$ cat config.mk
export PLATFORM = ihp-sg13g2
export DESIGN_NAME = lfsr_bist_sequencer
export DESIGN_NICKNAME = d
export VERILOG_FILES = /design/src/rtl/lfsr_bist_sequencer.sv
export SDC_FILE = /design/constraint.sdc
export NUM_CORES = 1
export LEC_CHECK = 0
export BUFFER_PORTS_ARGS = -buffer_cell sg13g2_buf_2
export CAP_MARGIN = 20
export CORE_ASPECT_RATIO = 1.25
export CORE_MARGIN = 20
export CORE_UTILIZATION = 56
export DETAILED_ROUTE_END_ITERATION = 12
export GPL_TIMING_DRIVEN = 0
export PLACE_DENSITY = 0.87
export REMOVE_ABC_BUFFERS = 1
export SETUP_SLACK_MARGIN = 0.4
export SYNTH_ARGS = -nofsm -noshare
export SYNTH_HDL_FRONTEND = slang
export SYNTH_SLANG_ARGS = --single-unit
$ cat constraint.sdc
create_clock -name i_clk -period 3 [get_ports i_clk]
set_clock_uncertainty 0.2 [all_clocks]
set_input_delay 0.6 -clock i_clk [delete_from_list [all_inputs] [get_ports i_clk]]
set_output_delay 0.6 -clock i_clk [all_outputs]
set_load 0.1 [all_outputs]
$ cat src/rtl/lfsr_bist_sequencer.sv
// Sequences an external XNOR LFSR for BIST: capture config, seed-load, stream words, fold a rotating-XOR signature.
// Start->LOAD 1 cycle, first word 2 cycles after start; the LFSR advances only on a valid/ready handshake.
module lfsr_bist_sequencer #(
    parameter int WIDTH        = 8,
    parameter int TAP_COUNT    = 4,
    parameter int CNT_W        = 16,
    parameter bit STOP_ON_WRAP = 1'b1
) (
    input  logic                       i_clk,
    input  logic                       i_rst_n,
    input  logic                       i_start,
    input  logic                       i_abort,
    input  logic [WIDTH-1:0]           i_cfg_seed,
    input  logic [TAP_COUNT*WIDTH-1:0] i_cfg_taps,
    input  logic [CNT_W-1:0]           i_cfg_count,
    output logic                       o_lfsr_enable,
    output logic                       o_lfsr_seed_load,
    output logic [WIDTH-1:0]           o_lfsr_seed,
    output logic [TAP_COUNT*WIDTH-1:0] o_lfsr_taps,
    input  logic [WIDTH-1:0]           i_lfsr_value,
    input  logic                       i_lfsr_wrap,
    output logic [WIDTH-1:0]           o_data,
    output logic                       o_valid,
    input  logic                       i_ready,
    output logic                       o_busy,
    output logic                       o_done,
    output logic                       o_wrapped,
    output logic                       o_aborted,
    output logic [CNT_W-1:0]           o_words,
    output logic [WIDTH-1:0]           o_signature
);

    typedef enum logic [1:0] {S_IDLE, S_LOAD, S_RUN, S_DONE} state_t;

    state_t                     state_q, state_d;
    logic [WIDTH-1:0]           seed_q, seed_d;
    logic [TAP_COUNT*WIDTH-1:0] taps_q, taps_d;
    logic [CNT_W-1:0]           count_q, count_d;
    logic [CNT_W-1:0]           words_q, words_d;
    logic [WIDTH-1:0]           sig_q, sig_d;
    logic                       wrapped_q, wrapped_d;
    logic                       aborted_q, aborted_d;

    logic             wrap_hit;
    logic             wrap_stop;
    logic             hs;
    logic [CNT_W-1:0] words_inc;

    always_comb begin
        state_d          = state_q;
        seed_d           = seed_q;
        taps_d           = taps_q;
        count_d          = count_q;
        words_d          = words_q;
        sig_d            = sig_q;
        wrapped_d        = wrapped_q;
        aborted_d        = aborted_q;
        o_lfsr_enable    = 1'b0;
        o_lfsr_seed_load = 1'b0;
        o_valid          = 1'b0;
        o_busy           = 1'b0;
        o_done           = 1'b0;
        hs               = 1'b0;
        words_inc        = words_q + 1'b1;
        // The first word is always the seed itself, so it never counts as a wrap.
        wrap_hit         = (state_q == S_RUN) && i_lfsr_wrap && (words_q != '0);
        wrap_stop        = wrap_hit && STOP_ON_WRAP;

        case (state_q)
            S_IDLE: begin
                if (i_start) begin
                    seed_d    = i_cfg_seed;
                    taps_d    = i_cfg_taps;
                    count_d   = i_cfg_count;
                    words_d   = '0;
                    sig_d     = '0;
                    wrapped_d = 1'b0;
                    aborted_d = 1'b0;
                    state_d   = S_LOAD;
                end
            end
            S_LOAD: begin
                o_busy           = 1'b1;
                o_lfsr_enable    = 1'b1;
                o_lfsr_seed_load = 1'b1;
                if (i_abort) begin
                    aborted_d = 1'b1;
                    state_d   = S_DONE;
                end else if (count_q == '0) begin
                    state_d = S_DONE;
                end else begin
                    state_d = S_RUN;
                end
            end
            S_RUN: begin
                o_busy        = 1'b1;
                o_valid       = !wrap_stop;
                hs            = o_valid && i_ready;
                o_lfsr_enable = hs;
                if (hs) begin
                    words_d = words_inc;
                    sig_d   = {sig_q[WIDTH-2:0], sig_q[WIDTH-1]} ^ i_lfsr_value;
                end
                if (wrap_hit) begin
                    wrapped_d = 1'b1;
                end
                // Abort outranks both wrap and count termination.
                if (i_abort) begin
                    aborted_d = 1'b1;
                    state_d   = S_DONE;
                end else if (wrap_stop) begin
                    state_d = S_DONE;
                end else if (hs && (words_inc == count_q)) begin
                    state_d = S_DONE;
                end
            end
            S_DONE: begin
                o_done  = 1'b1;
                state_d = S_IDLE;
            end
            default: begin
                state_d = S_IDLE;
            end
        endcase
    end

    always_ff @(posedge i_clk or negedge i_rst_n) begin
        if (!i_rst_n) begin
            state_q   <= S_IDLE;
            seed_q    <= '0;
            taps_q    <= '0;
            count_q   <= '0;
            words_q   <= '0;
            sig_q     <= '0;
            wrapped_q <= 1'b0;
            aborted_q <= 1'b0;
        end else begin
            state_q   <= state_d;
            seed_q    <= seed_d;
            taps_q    <= taps_d;
            count_q   <= count_d;
            words_q   <= words_d;
            sig_q     <= sig_d;
            wrapped_q <= wrapped_d;
            aborted_q <= aborted_d;
        end
    end

    assign o_lfsr_seed = seed_q;
    assign o_lfsr_taps = taps_q;
    assign o_data      = o_valid ? i_lfsr_value : '0;
    assign o_wrapped   = wrapped_q;
    assign o_aborted   = aborted_q;
    assign o_words     = words_q;
    assign o_signature = sig_q;

endmodule

==> key figures, run 1 <==
Synth
  • Sequential area share after synthesis: 54.3%
  • Seq cells post-synth: between 80 and 90
  • Syn Inst Count: 383
  • Main area contributors after synthesis: dfrbpq_1 54%, mux2_1 13%, o21ai_1 4.2%, xnor2_1 3.6%, nand3_1 2.5%
  • Yosys top cell by area: dfrbpq_1
  • YS warnings: 1
  • Syn avg cell area: 19.8 um2
  • Cell variety after synth: 33
  • Yosys top cell area share: 54.3%
  • Syn Std Cell Area: between 7000 and 8000 um2

GRT
  • GRT Total Usage: roughly a tenth
  • Initial antenna violation count: 0
  • Largest net degree at the start of global routing: 17
  • Grt ovf: 0
  • Vias in the first global route: 3685
  • First-pass GRT wire length: 27600 um

Detailed routing
  • DR vias/cell: 6.27
  • DRT iter0 DRCs: 245
  • Total wire length: 18700 um
  • # DRC: 0
  • Max Used Layer: Metal4
  • Post-DRT Antenna Nets: 0
  • Metal4 wire length: 753 um
  • Drt wl/cell: 31.7 um
  • Pre-Repair DR Iteration Count: 4
  • Routed wl Metal3: between 8000 and 9000 um
  • Metal2 wire length: between 9000 and 10000 um
  • Via count: 3703

Timing
  • Worst Hold Slack: approximately 0.11 ns
  • Fin. max-slew vios: 0
  • Pins over their fanout limit: 1
  • Fin. Hold Viols: 0
  • Count of final setup violators: 0
  • Fmax: 0.399 GHz
  • Worst Tran Pin Value: 0.378 ns
  • Relative slew slack: 84.9%
  • Setup_tns: 0 ns
  • Tmin final: between 2 and 3 ns
  • RSZ-0062 raised after global routing: no
  • Period utilisation layout: 83.4%
  • Setup ws final: 0.497 ns

Min path
  • Worst min-delay path class: reg -> reg

Floorplan
  • DIE HEIGHT: 170 um
  • Die area: 24500 um2
  • Starting density of the core: around three fifths
  • # Taps: 0
  • Ports: 149
  • Die X: 144 um
  • Core Area: 12900 um2
  • Core Rows: 33

Critical path
  • Setup crit end kind: output port
  • Startpoint Class: register
  • Crit path kind: reg -> out
  • Data arrival time of the critical path: about 1.7 ns
  • Crit path max fanout: 8
  • CP required: roughly 2.2 ns
  • R2R Setup Slk: 0.91 ns

Finish
  • Final Non-Filler Cells: around 600
  • Number of nets in the final layout: ~650
  • Ant diodes: 0
  • Ratio of cells with drive above 1 in the final layout: 31.5%
  • Area Overhead vs Synth: 27.3%
  • Fill cells: around 540

CTS
  • Worst-skew pair later-pin latency: 0.34 ns
  • Max Root-Sink Buffers: 2
  • Hold buffers post-CTS: 0
  • H-tree Lvls: 4
  • CTS tree: built
  • CTS Root Cell: buf_4
  • CTS sink cnt: 84
  • CTS Buf Count: 17
  • Clock-pin slew on the worst setup and hold paths: 0.04 ns

Placed design
  • Port Buf Inserts: 148
  • Hpwl dp: 14400 um
  • Pre-CTS setup slack: 0.229 ns
  • Placed cells: approximately 560
  • Routability cong.: 0.623

Power
  • Cell area power density: 592 nW/um2
  • Maximum VDD drop: 5.56 mV
  • Leak pwr: around 280 nW

Flow run
  • Max Cap Viol: 0

Outcome
  • Status: finished, violations left
  • Failing checks: max-fanout violations
==> cells by family (layout without fill, tap and decap cells) <==
logic type | after synthesis | in the layout | synth area share [%]
AO/OA/AOI/OAI | 65 | 65 | 8.37
buffers and inverters | 38 | 246 | 4.55
AND/OR/NAND/NOR | 119 | 119 | 15.2
multiplexers | 54 | 54 | 13.2
XOR/XNOR | 23 | 23 | 4.40
flip-flops | 84 | 84 | 54.3
==> cell type report <==
class | instances | area (um2) | area share, %
Sequential cell | 84 | 4120 | 42.6
Multi-Input combinational cell | 261 | 3160 | 32.8
Timing Repair Buffer | 200 | 1820 | 18.9
Clock buffer | 17 | 392 | 4.06
Inverter | 17 | 94.3 | 0.978
Clock inverter | 12 | 65.3 | 0.677
==> cells in the final DEF (no fill, tap or decap), types with 2 or more instances in the layout <==
cell        n
a21o_1      8
a21oi_1    16
a22oi_1     4
and2_1     12
and3_1      6
and4_1      2
buf_1      43
buf_2     150
buf_4       3
buf_8      21
dfrbpq_1   84
inv_1      28
mux2_1     53
nand2_1    20
nand2_2     2
nand3_1    21
nand3b_1    2
nand4_1     7
nor2_1      9
nor2b_1     3
nor3_1     15
nor4_1      7
nor4_2      6
o21ai_1    35
or4_1       3
xnor2_1    19
xor2_1      4
==> worst max-delay path: stages (launching register included) <==
cell and delay (ns):
dfrbpq_1 0.25, nor4_1 0.22, nand4_1 0.17, a21o_2 0.18
inv_2 0.05, buf_8 0.08, nand2_2 0.06, buf_8 0.09
buf_4 0.09, nand2_2 0.05, buf_8 0.11
==> timing repair <==
| action | in CTS | in global routing |
|---|---|---|
| setup buffers | 3 | 3 |
| gates resized for setup | 16 | 9 |
| pin swaps | 2 | 2 |
| cloned | 0 | 0 |
| endpoints found under the setup margin | 9 | 1 |
==> sequential cells by signal, indices dropped and copies added (netlist names) <==
register / flops
o_lfsr_taps: 32
count_q: 16
state_q: 2
o_words: 16
o_signature: 8
o_lfsr_seed: 8
o_wrapped: 1
o_aborted: 1
==> Yosys cell counts <==
master / number
nor2b_1: 3
nand4_1: 7
dfrbpq_1: 84
nor2_1: 9
nor3_1: 15
o21ai_1: 35
buf_4: 1
buf_1: 13
nand2b_1: 1
and4_1: 2
xnor2_1: 19
nor2_2: 1
a21o_1: 9
buf_16: 1
xor2_1: 4
a21oi_2: 1
a21oi_1: 16
or3_1: 1
and3_1: 6
nor4_2: 3
mux2_1: 53
nand2_1: 22
nand3b_1: 2
buf_2: 3
inv_1: 17
mux4_1: 1
nor4_1: 10
or4_1: 3
a22oi_1: 4
nand3_1: 21
and2_1: 12
or2_1: 1
buf_8: 3
==> per-stage QoR <==
step           util (%)  cell area, um2  total power, mW
6_report           74.6            9650             5.71
2_1_floorplan         -            7330             4.33
3_3_place_gp       67.1            8670             4.86
4_1_cts            74.0            9570             5.68
3_5_place_dp       69.6            9010             4.89
5_1_grt            74.6            9650             5.90
==> routing by layer <==
layer / global-route usage [%] / vias to the layer above
Metal3: 15.5 / 133
Metal1: - / 1842
Metal5: 0 / -
Metal4: 0.212 / 0
Metal2: 27.2 / 1728
==> path summary, 6_finish.rpt <==
path / cells past startpoint / to / start
worst max-delay path: 10 / o_lfsr_enable / o_words[8]
worst min-delay path: 1 / o_wrapped / o_wrapped
worst max register to register: 10 / o_words[13] / o_words[8]
worst min register to register: 1 / o_wrapped / o_wrapped
max in group asynchronous: 5 / o_lfsr_taps[26] / i_rst_n
min in group asynchronous: 3 / o_signature[4] / i_rst_n
==> report_power, final <==
part | internal [mW] | switching (mW)
Clock | 0.414 | 0.313
Combinational | 0.727 | 1.91
Sequential | 2.13 | 0.215
Power figures use the tool's default switching activity.
==> inputs of run 2 (changes only) <==
--- a/config.mk
+++ b/config.mk
@@ -9,10 +9,10 @@
 export CAP_MARGIN = 20
 export CORE_ASPECT_RATIO = 1.25
 export CORE_MARGIN = 20
-export CORE_UTILIZATION = 56
+export CORE_UTILIZATION = 47
 export DETAILED_ROUTE_END_ITERATION = 12
 export GPL_TIMING_DRIVEN = 0
-export PLACE_DENSITY = 0.87
+export PLACE_DENSITY = 0.77
 export REMOVE_ABC_BUFFERS = 1
 export SETUP_SLACK_MARGIN = 0.4
 export SYNTH_ARGS = -nofsm -noshare
==> constraint.sdc (replaced) <==
create_clock -name i_clk -period 2.15 [get_ports i_clk]
set_clock_uncertainty 0.2 [all_clocks]
set_input_delay 0.43 -clock i_clk [delete_from_list [all_inputs] [get_ports i_clk]]
set_output_delay 0.43 -clock i_clk [all_outputs]
set_load 0.1 [all_outputs]
==> key figures, run 2 (synthesis gave the netlist of run 1 again) <==
Critical path
  • Setup crit end kind: register
  • Worst r2r src: o_words[6]
  • Crit path kind: reg -> reg
  • Capture point of the worst path: state_q[0]
  • Data arrival time of the critical path: roughly 2.8 ns
  • Worst r2r dst: state_q[0]
  • Max stage delay cell, worst path: or4_1
  • Largest stage delay, worst path: 0.20 ns
  • CP startpoint: o_words[6]
  • Worst path most repeated cell: buf_1
  • Crit path max fanout: 8
  • CP required: around 2.2 ns
  • Startpoint Class: register
  • FF-to-FF path depth: 26
  • R2R Setup Slk: -0.58 ns

Detailed routing
  • Post-DRT Antenna Nets: 0
  • DR vias/cell: 6.29
  • Total wire length: 20800 um
  • DRT iter0 DRCs: 330
  • Pre-Repair DR Iteration Count: 5
  • # DRC: 0
  • Via count: 4079
  • Drt wl/cell: roughly 32 um

CTS
  • CTS sink cnt: 84
  • Worst-skew pair later-pin latency: 0.34 ns
  • CTS Buf Count: 17
  • Max Root-Sink Buffers: 2
  • CTS Root Cell: buf_4
  • H-tree Lvls: 4
  • Hold buffers post-CTS: 0
  • CTS tree: built
  • Clock-pin slew on the worst setup and hold paths: 0.04 ns

Finish
  • Most frequent cells in the layout: 148 x buf_2, 75 x buf_1, 73 x dfrbpq_1
  • Area Overhead vs Synth: 41.1%
  • Max reg flops: 32
  • Ratio of cells with drive above 1 in the final layout: 35.8%
  • Number of nets in the final layout: about 710
  • Ant diodes: 0
  • Most common cell after layout, fill and taps aside: buf_2

Power
  • Leak pwr: 401 nW
  • Maximum VDD drop: roughly 11 mV
  • Pwr Total: 8.53 mW
  • Cell area power density: approximately 800 nW/um2

Timing
  • RSZ-0062 raised after global routing: yes
  • Worst Hold Slack: ~0.042 ns
  • Period utilisation layout: 127%
  • Fmax: 0.366 GHz
  • Setup ws final: -0.580 ns
  • Fin. Hold Viols: 0
  • Tmin final: about 2.7 ns
  • Worst Tran Pin Value: 0.321 ns
  • Pins over their fanout limit: 1
  • Count of final setup violators: 11
  • Fin. max-slew vios: 0
  • Relative slew slack: around 87%

GRT
  • Initial antenna violation count: 0
  • First-pass GRT wire length: 28600 um
  • Vias in the first global route: between 3000 and 4000
  • Grt ovf: 0
  • GRT Total Usage: 9.28%
  • Largest net degree at the start of global routing: 17

Floorplan
  • Ports: ~150
  • # Taps: 0
  • Core Rows: 36
  • Die X: 154 um
  • Core Area: 15400 um2
  • Die area: 28000 um2
  • DIE HEIGHT: about 180 um
  • Starting density of the core: 49.2%

Placed design
  • Hpwl dp: 14500 um
  • Routability cong.: 0.595
  • Port Buf Inserts: 148
  • Pre-CTS setup slack: -0.461 ns

Outcome
  • Status: finished, violations left
  • Failing checks: max-fanout violations, negative setup slack

Min path
  • Worst min-delay path class: in -> reg

Flow run
  • Max Cap Viol: 0
run 2: cell types whose count changed in the layout (fill, tap and decap cells not counted), moves of 5 or more:
cell / delta
dfrbpq_2: +11
buf_1: +32
dfrbpq_1: -11
buf_16: +7
nand2_2: +5
buf_8: +18
nand2_1: -5
run 2: layout make-up:
cell class	instances	area, um2
fillers	642	4720
flip-flops and latches	84	4140
multi-input cells	261	3210
repair buffers	257	2810
clock buffers	17	392
inverters	17	94.3
clock inverters	12	65.3
run 2: repair_timing:
item,4_1_cts,5_1_grt
gates resized for setup,69,58
hold endpoints to repair,0,0
setup buffers,33,29
pin swaps,17,18
endpoints found under the setup margin,37,30
run 2: how the worst min path moves through the flow:
stage,startpoint,to,slack [ns],cells past startpoint
final,i_cfg_count[14],count_q[14],0.04,3
after global placement,o_aborted,o_aborted,0.1,2
after global routing,i_cfg_count[14],count_q[14],0.02,3
after detailed placement,o_aborted,o_aborted,0.10,2
after floorplan,count_q[2],count_q[2],0.12,1
after CTS,i_cfg_count[14],count_q[14],0.03,3
run 2: worst max-delay path, delay by kind of cell (launching register included):
kind | cells | cell delay [ns]
AO/OA/AOI/OAI | 1 | 0.14
buffers and inverters | 20 | 1.42
AND/OR/NAND/NOR | 5 | 0.66
flip-flops | 1 | 0.19
run 2: metrics by stage:
step	setup TNS (ns)	instances	utilization, %	cell area [um2]
after global placement	-64.13	510	56.3	8670
final	-1.95	648	69.4	10700
after CTS	-0.725	619	65.5	10100
after detailed placement	-1.04	557	58.5	9010
after global routing	-3.54	648	69.4	10700
after floorplan	-24.90	362	-	7330
run 2: layer usage:
metal	part of all wire (%)	GRT usage (%)	vias up	routed length, um
Metal4	6.7	0.228	0	1400
Metal3	45	15.1	212	9320
Metal1	-	-	1955	-
Metal2	48	22.7	1912	10100
Metal5	0	0	-	0
run 2: report_power, final:
group / switching [mW] / internal (mW)
clock: 0.423 / 0.579
sequential: 0.292 / 2.97
combinational: 2.83 / 1.44
total: 3.54 / 4.99
==> inputs of run 3 (changes only) <==
--- a/config.mk
+++ b/config.mk
@@ -9,10 +9,10 @@
 export CAP_MARGIN = 20
 export CORE_ASPECT_RATIO = 1.25
 export CORE_MARGIN = 20
-export CORE_UTILIZATION = 47
+export CORE_UTILIZATION = 38
 export DETAILED_ROUTE_END_ITERATION = 12
 export GPL_TIMING_DRIVEN = 0
-export PLACE_DENSITY = 0.77
+export PLACE_DENSITY = 0.64
 export REMOVE_ABC_BUFFERS = 1
 export SETUP_SLACK_MARGIN = 0.4
 export SYNTH_ARGS = -nofsm -noshare
==> key figures, run 3 (synthesis gave the netlist of run 1 again) <==
CTS
  • Clock-pin slew on the worst setup and hold paths: roughly 0.030 ns
  • CTS sink cnt: 84
  • CTS Buf Count: 17
  • Worst-skew pair later-pin latency: 0.29 ns
  • CTS Root Cell: buf_8
  • CTS tree: built
  • Max Root-Sink Buffers: 2
  • H-tree Lvls: 4
  • Hold buffers post-CTS: 0

Power
  • Sw Pwr: 3.61 mW
  • Leak pwr: 637 nW
  • Switch share: around two fifths
  • Sequential power share: 35.2%
  • Combinational Power Share: 47.1%
  • Clock Power Share: 17.8%
  • Cell area power density: 840 nW/um2
  • Maximum VDD drop: 9.41 mV
  • P_int: 5.68 mW

Timing
  • Fmax: 0.451 GHz
  • Setup ws final: -0.0677 ns
  • Count of final setup violators: 9
  • Worst Tran Pin Value: 0.308 ns
  • RSZ-0062 raised after global routing: yes
  • Tmin final: 2.22 ns
  • Relative slew slack: 87.7%
  • Pins over their fanout limit: 1
  • Period utilisation layout: 103%
  • Fin. Hold Viols: 0
  • Fin. max-slew vios: 0

GRT
  • GRT Total Usage: 7.95%
  • Initial antenna violation count: 0
  • First-pass GRT wire length: approximately 29000 um
  • Vias in the first global route: 3887
  • Largest net degree at the start of global routing: 17
  • Grt ovf: 0

Floorplan
  • # Taps: 0
  • Core Rows: 41
  • Starting density of the core: around 39%
  • DIE HEIGHT: 198 um
  • Core Area: between 15000 and 20000 um2
  • Ports: 149
  • Die X: ~170 um
  • Die area: 32900 um2

Flow run
  • Max Cap Viol: 0

Detailed routing
  • # DRC: 0
  • Drt wl/cell: approximately 32 um
  • DR vias/cell: 6.05
  • Pre-Repair DR Iteration Count: 4
  • DRT iter0 DRCs: just over 200
  • Via count: 3779
  • Post-DRT Antenna Nets: 0
  • Total wire length: 19700 um

Finish
  • Sequential Area: 4130 um2
  • Multi-input logic area: approximately 3200 um2
  • Ratio of cells with drive above 1 in the final layout: 36.0%
  • Ant diodes: 0
  • Final Core Density: 56.7%
  • Final Non-Filler Cells: between 600 and 700
  • Most frequent cells in the layout: 142 x buf_2, 75 x dfrbpq_1, 57 x buf_1
  • Number of nets in the final layout: 685
  • Max reg flops: 32
  • Fill cells: 976
  • Most common cell after layout, fill and taps aside: buf_2
  • Area Overhead vs Synth: 45.8%

Placed design
  • Placed cells: 556
  • Hpwl dp: 14900 um
  • Routability cong.: slightly above 0.6
  • Port Buf Inserts: 148

Critical path
  • Setup crit end kind: output port
  • CP required: 1.52 ns
  • Crit path max fanout: 7
  • Data arrival time of the critical path: approximately 1.6 ns
  • Startpoint Class: register
  • Crit path kind: reg -> out

Outcome
  • Status: finished, violations left
  • Failing checks: max-fanout violations, negative setup slack

Min path
  • Worst min-delay path class: in -> reg
==> run 3: changes by cell type in the layout (fill, tap and decap cells not counted), moves of 2 or more <==
cell,change
dfrbpq_2,-2
buf_1,-18
dfrbpq_1,+2
buf_2,-6
buf_16,+23
nand2_2,-3
a21oi_2,+3
a21oi_1,-3
buf_8,-22
nand2_1,+3
==> run 3: per-layer routing <==
metal   wire length, um  track usage, %  vias to the layer above
Metal3             9530            13.6                       98
Metal4              579          0.0138                        3
Metal5                3               0                        -
Metal1                -               -                     1906
Metal2             9630            18.8                     1772
==> run 3: critical path, cell delays in order, from the launching register on <==
cell and delay [ns]:
dfrbpq_2 0.22, nor4_2 0.16, nand4_1 0.18, a21o_2 0.18, inv_2 0.04, buf_8 0.07, nand2_2 0.06, buf_8 0.09
buf_16 0.07, buf_16 0.07, nand2_2 0.04, buf_8 0.11
==> run 3: area by class of cell <==
class	instances	share of cell area (%)
clock inverter	12	0.591
sequential	84	37.4
inverter	17	0.854
clock buffer	17	6.78
multi-input combinational	261	29.2
timing repair buffer	234	25.2
==> run 3: timing repair <==
action	4_1_cts	5_1_grt
resized for setup	86	28
setup endpoints to repair	36	39
pin swaps	16	9
setup buffers	22	18
==> run 3: path summary, 6_finish.rpt <==
path                                 from              to  slack (ns)  depth (start not counted)
max                            o_words[4]   o_lfsr_enable       -0.07                         11
min                        i_cfg_count[5]      count_q[5]        0.09                          3
max reg2reg                    o_words[4]     o_words[13]        0.01                         18
min reg2reg                     o_aborted       o_aborted        0.10                          2
max in group asynchronous         i_rst_n      o_words[6]        0.89                          4
min in group asynchronous         i_rst_n  o_lfsr_taps[5]        0.28                          2
==> run 3: through the flow <==
stage	total power [mW]	setup slack, ns	cell area, um2	hold WS (ns)	setup TNS (ns)
5_1_grt	9.60	-0.140	11100	0.0785	-1.41
2_1_floorplan	6.04	-0.939	7330	0.117	-24.90
6_report	9.29	-0.0677	11100	0.0947	-0.448
4_1_cts	8.99	-0.0551	10600	0.0835	-0.279
3_5_place_dp	6.84	-0.527	9010	0.0945	-1.51
3_3_place_gp	6.83	-1.01	8670	0.0972	-68.35
==> run 3: power groups by stage <==
stage          registers (mW)  logic (mW)  clock network (mW)
2_1_floorplan            4.76        1.28                   0
3_3_place_gp             3.27        3.56                   0
3_5_place_dp             3.28        3.57                   0
4_1_cts                  3.26        4.05                1.67
5_1_grt                  3.32        4.54                1.74
6_report                 3.27        4.37                1.65
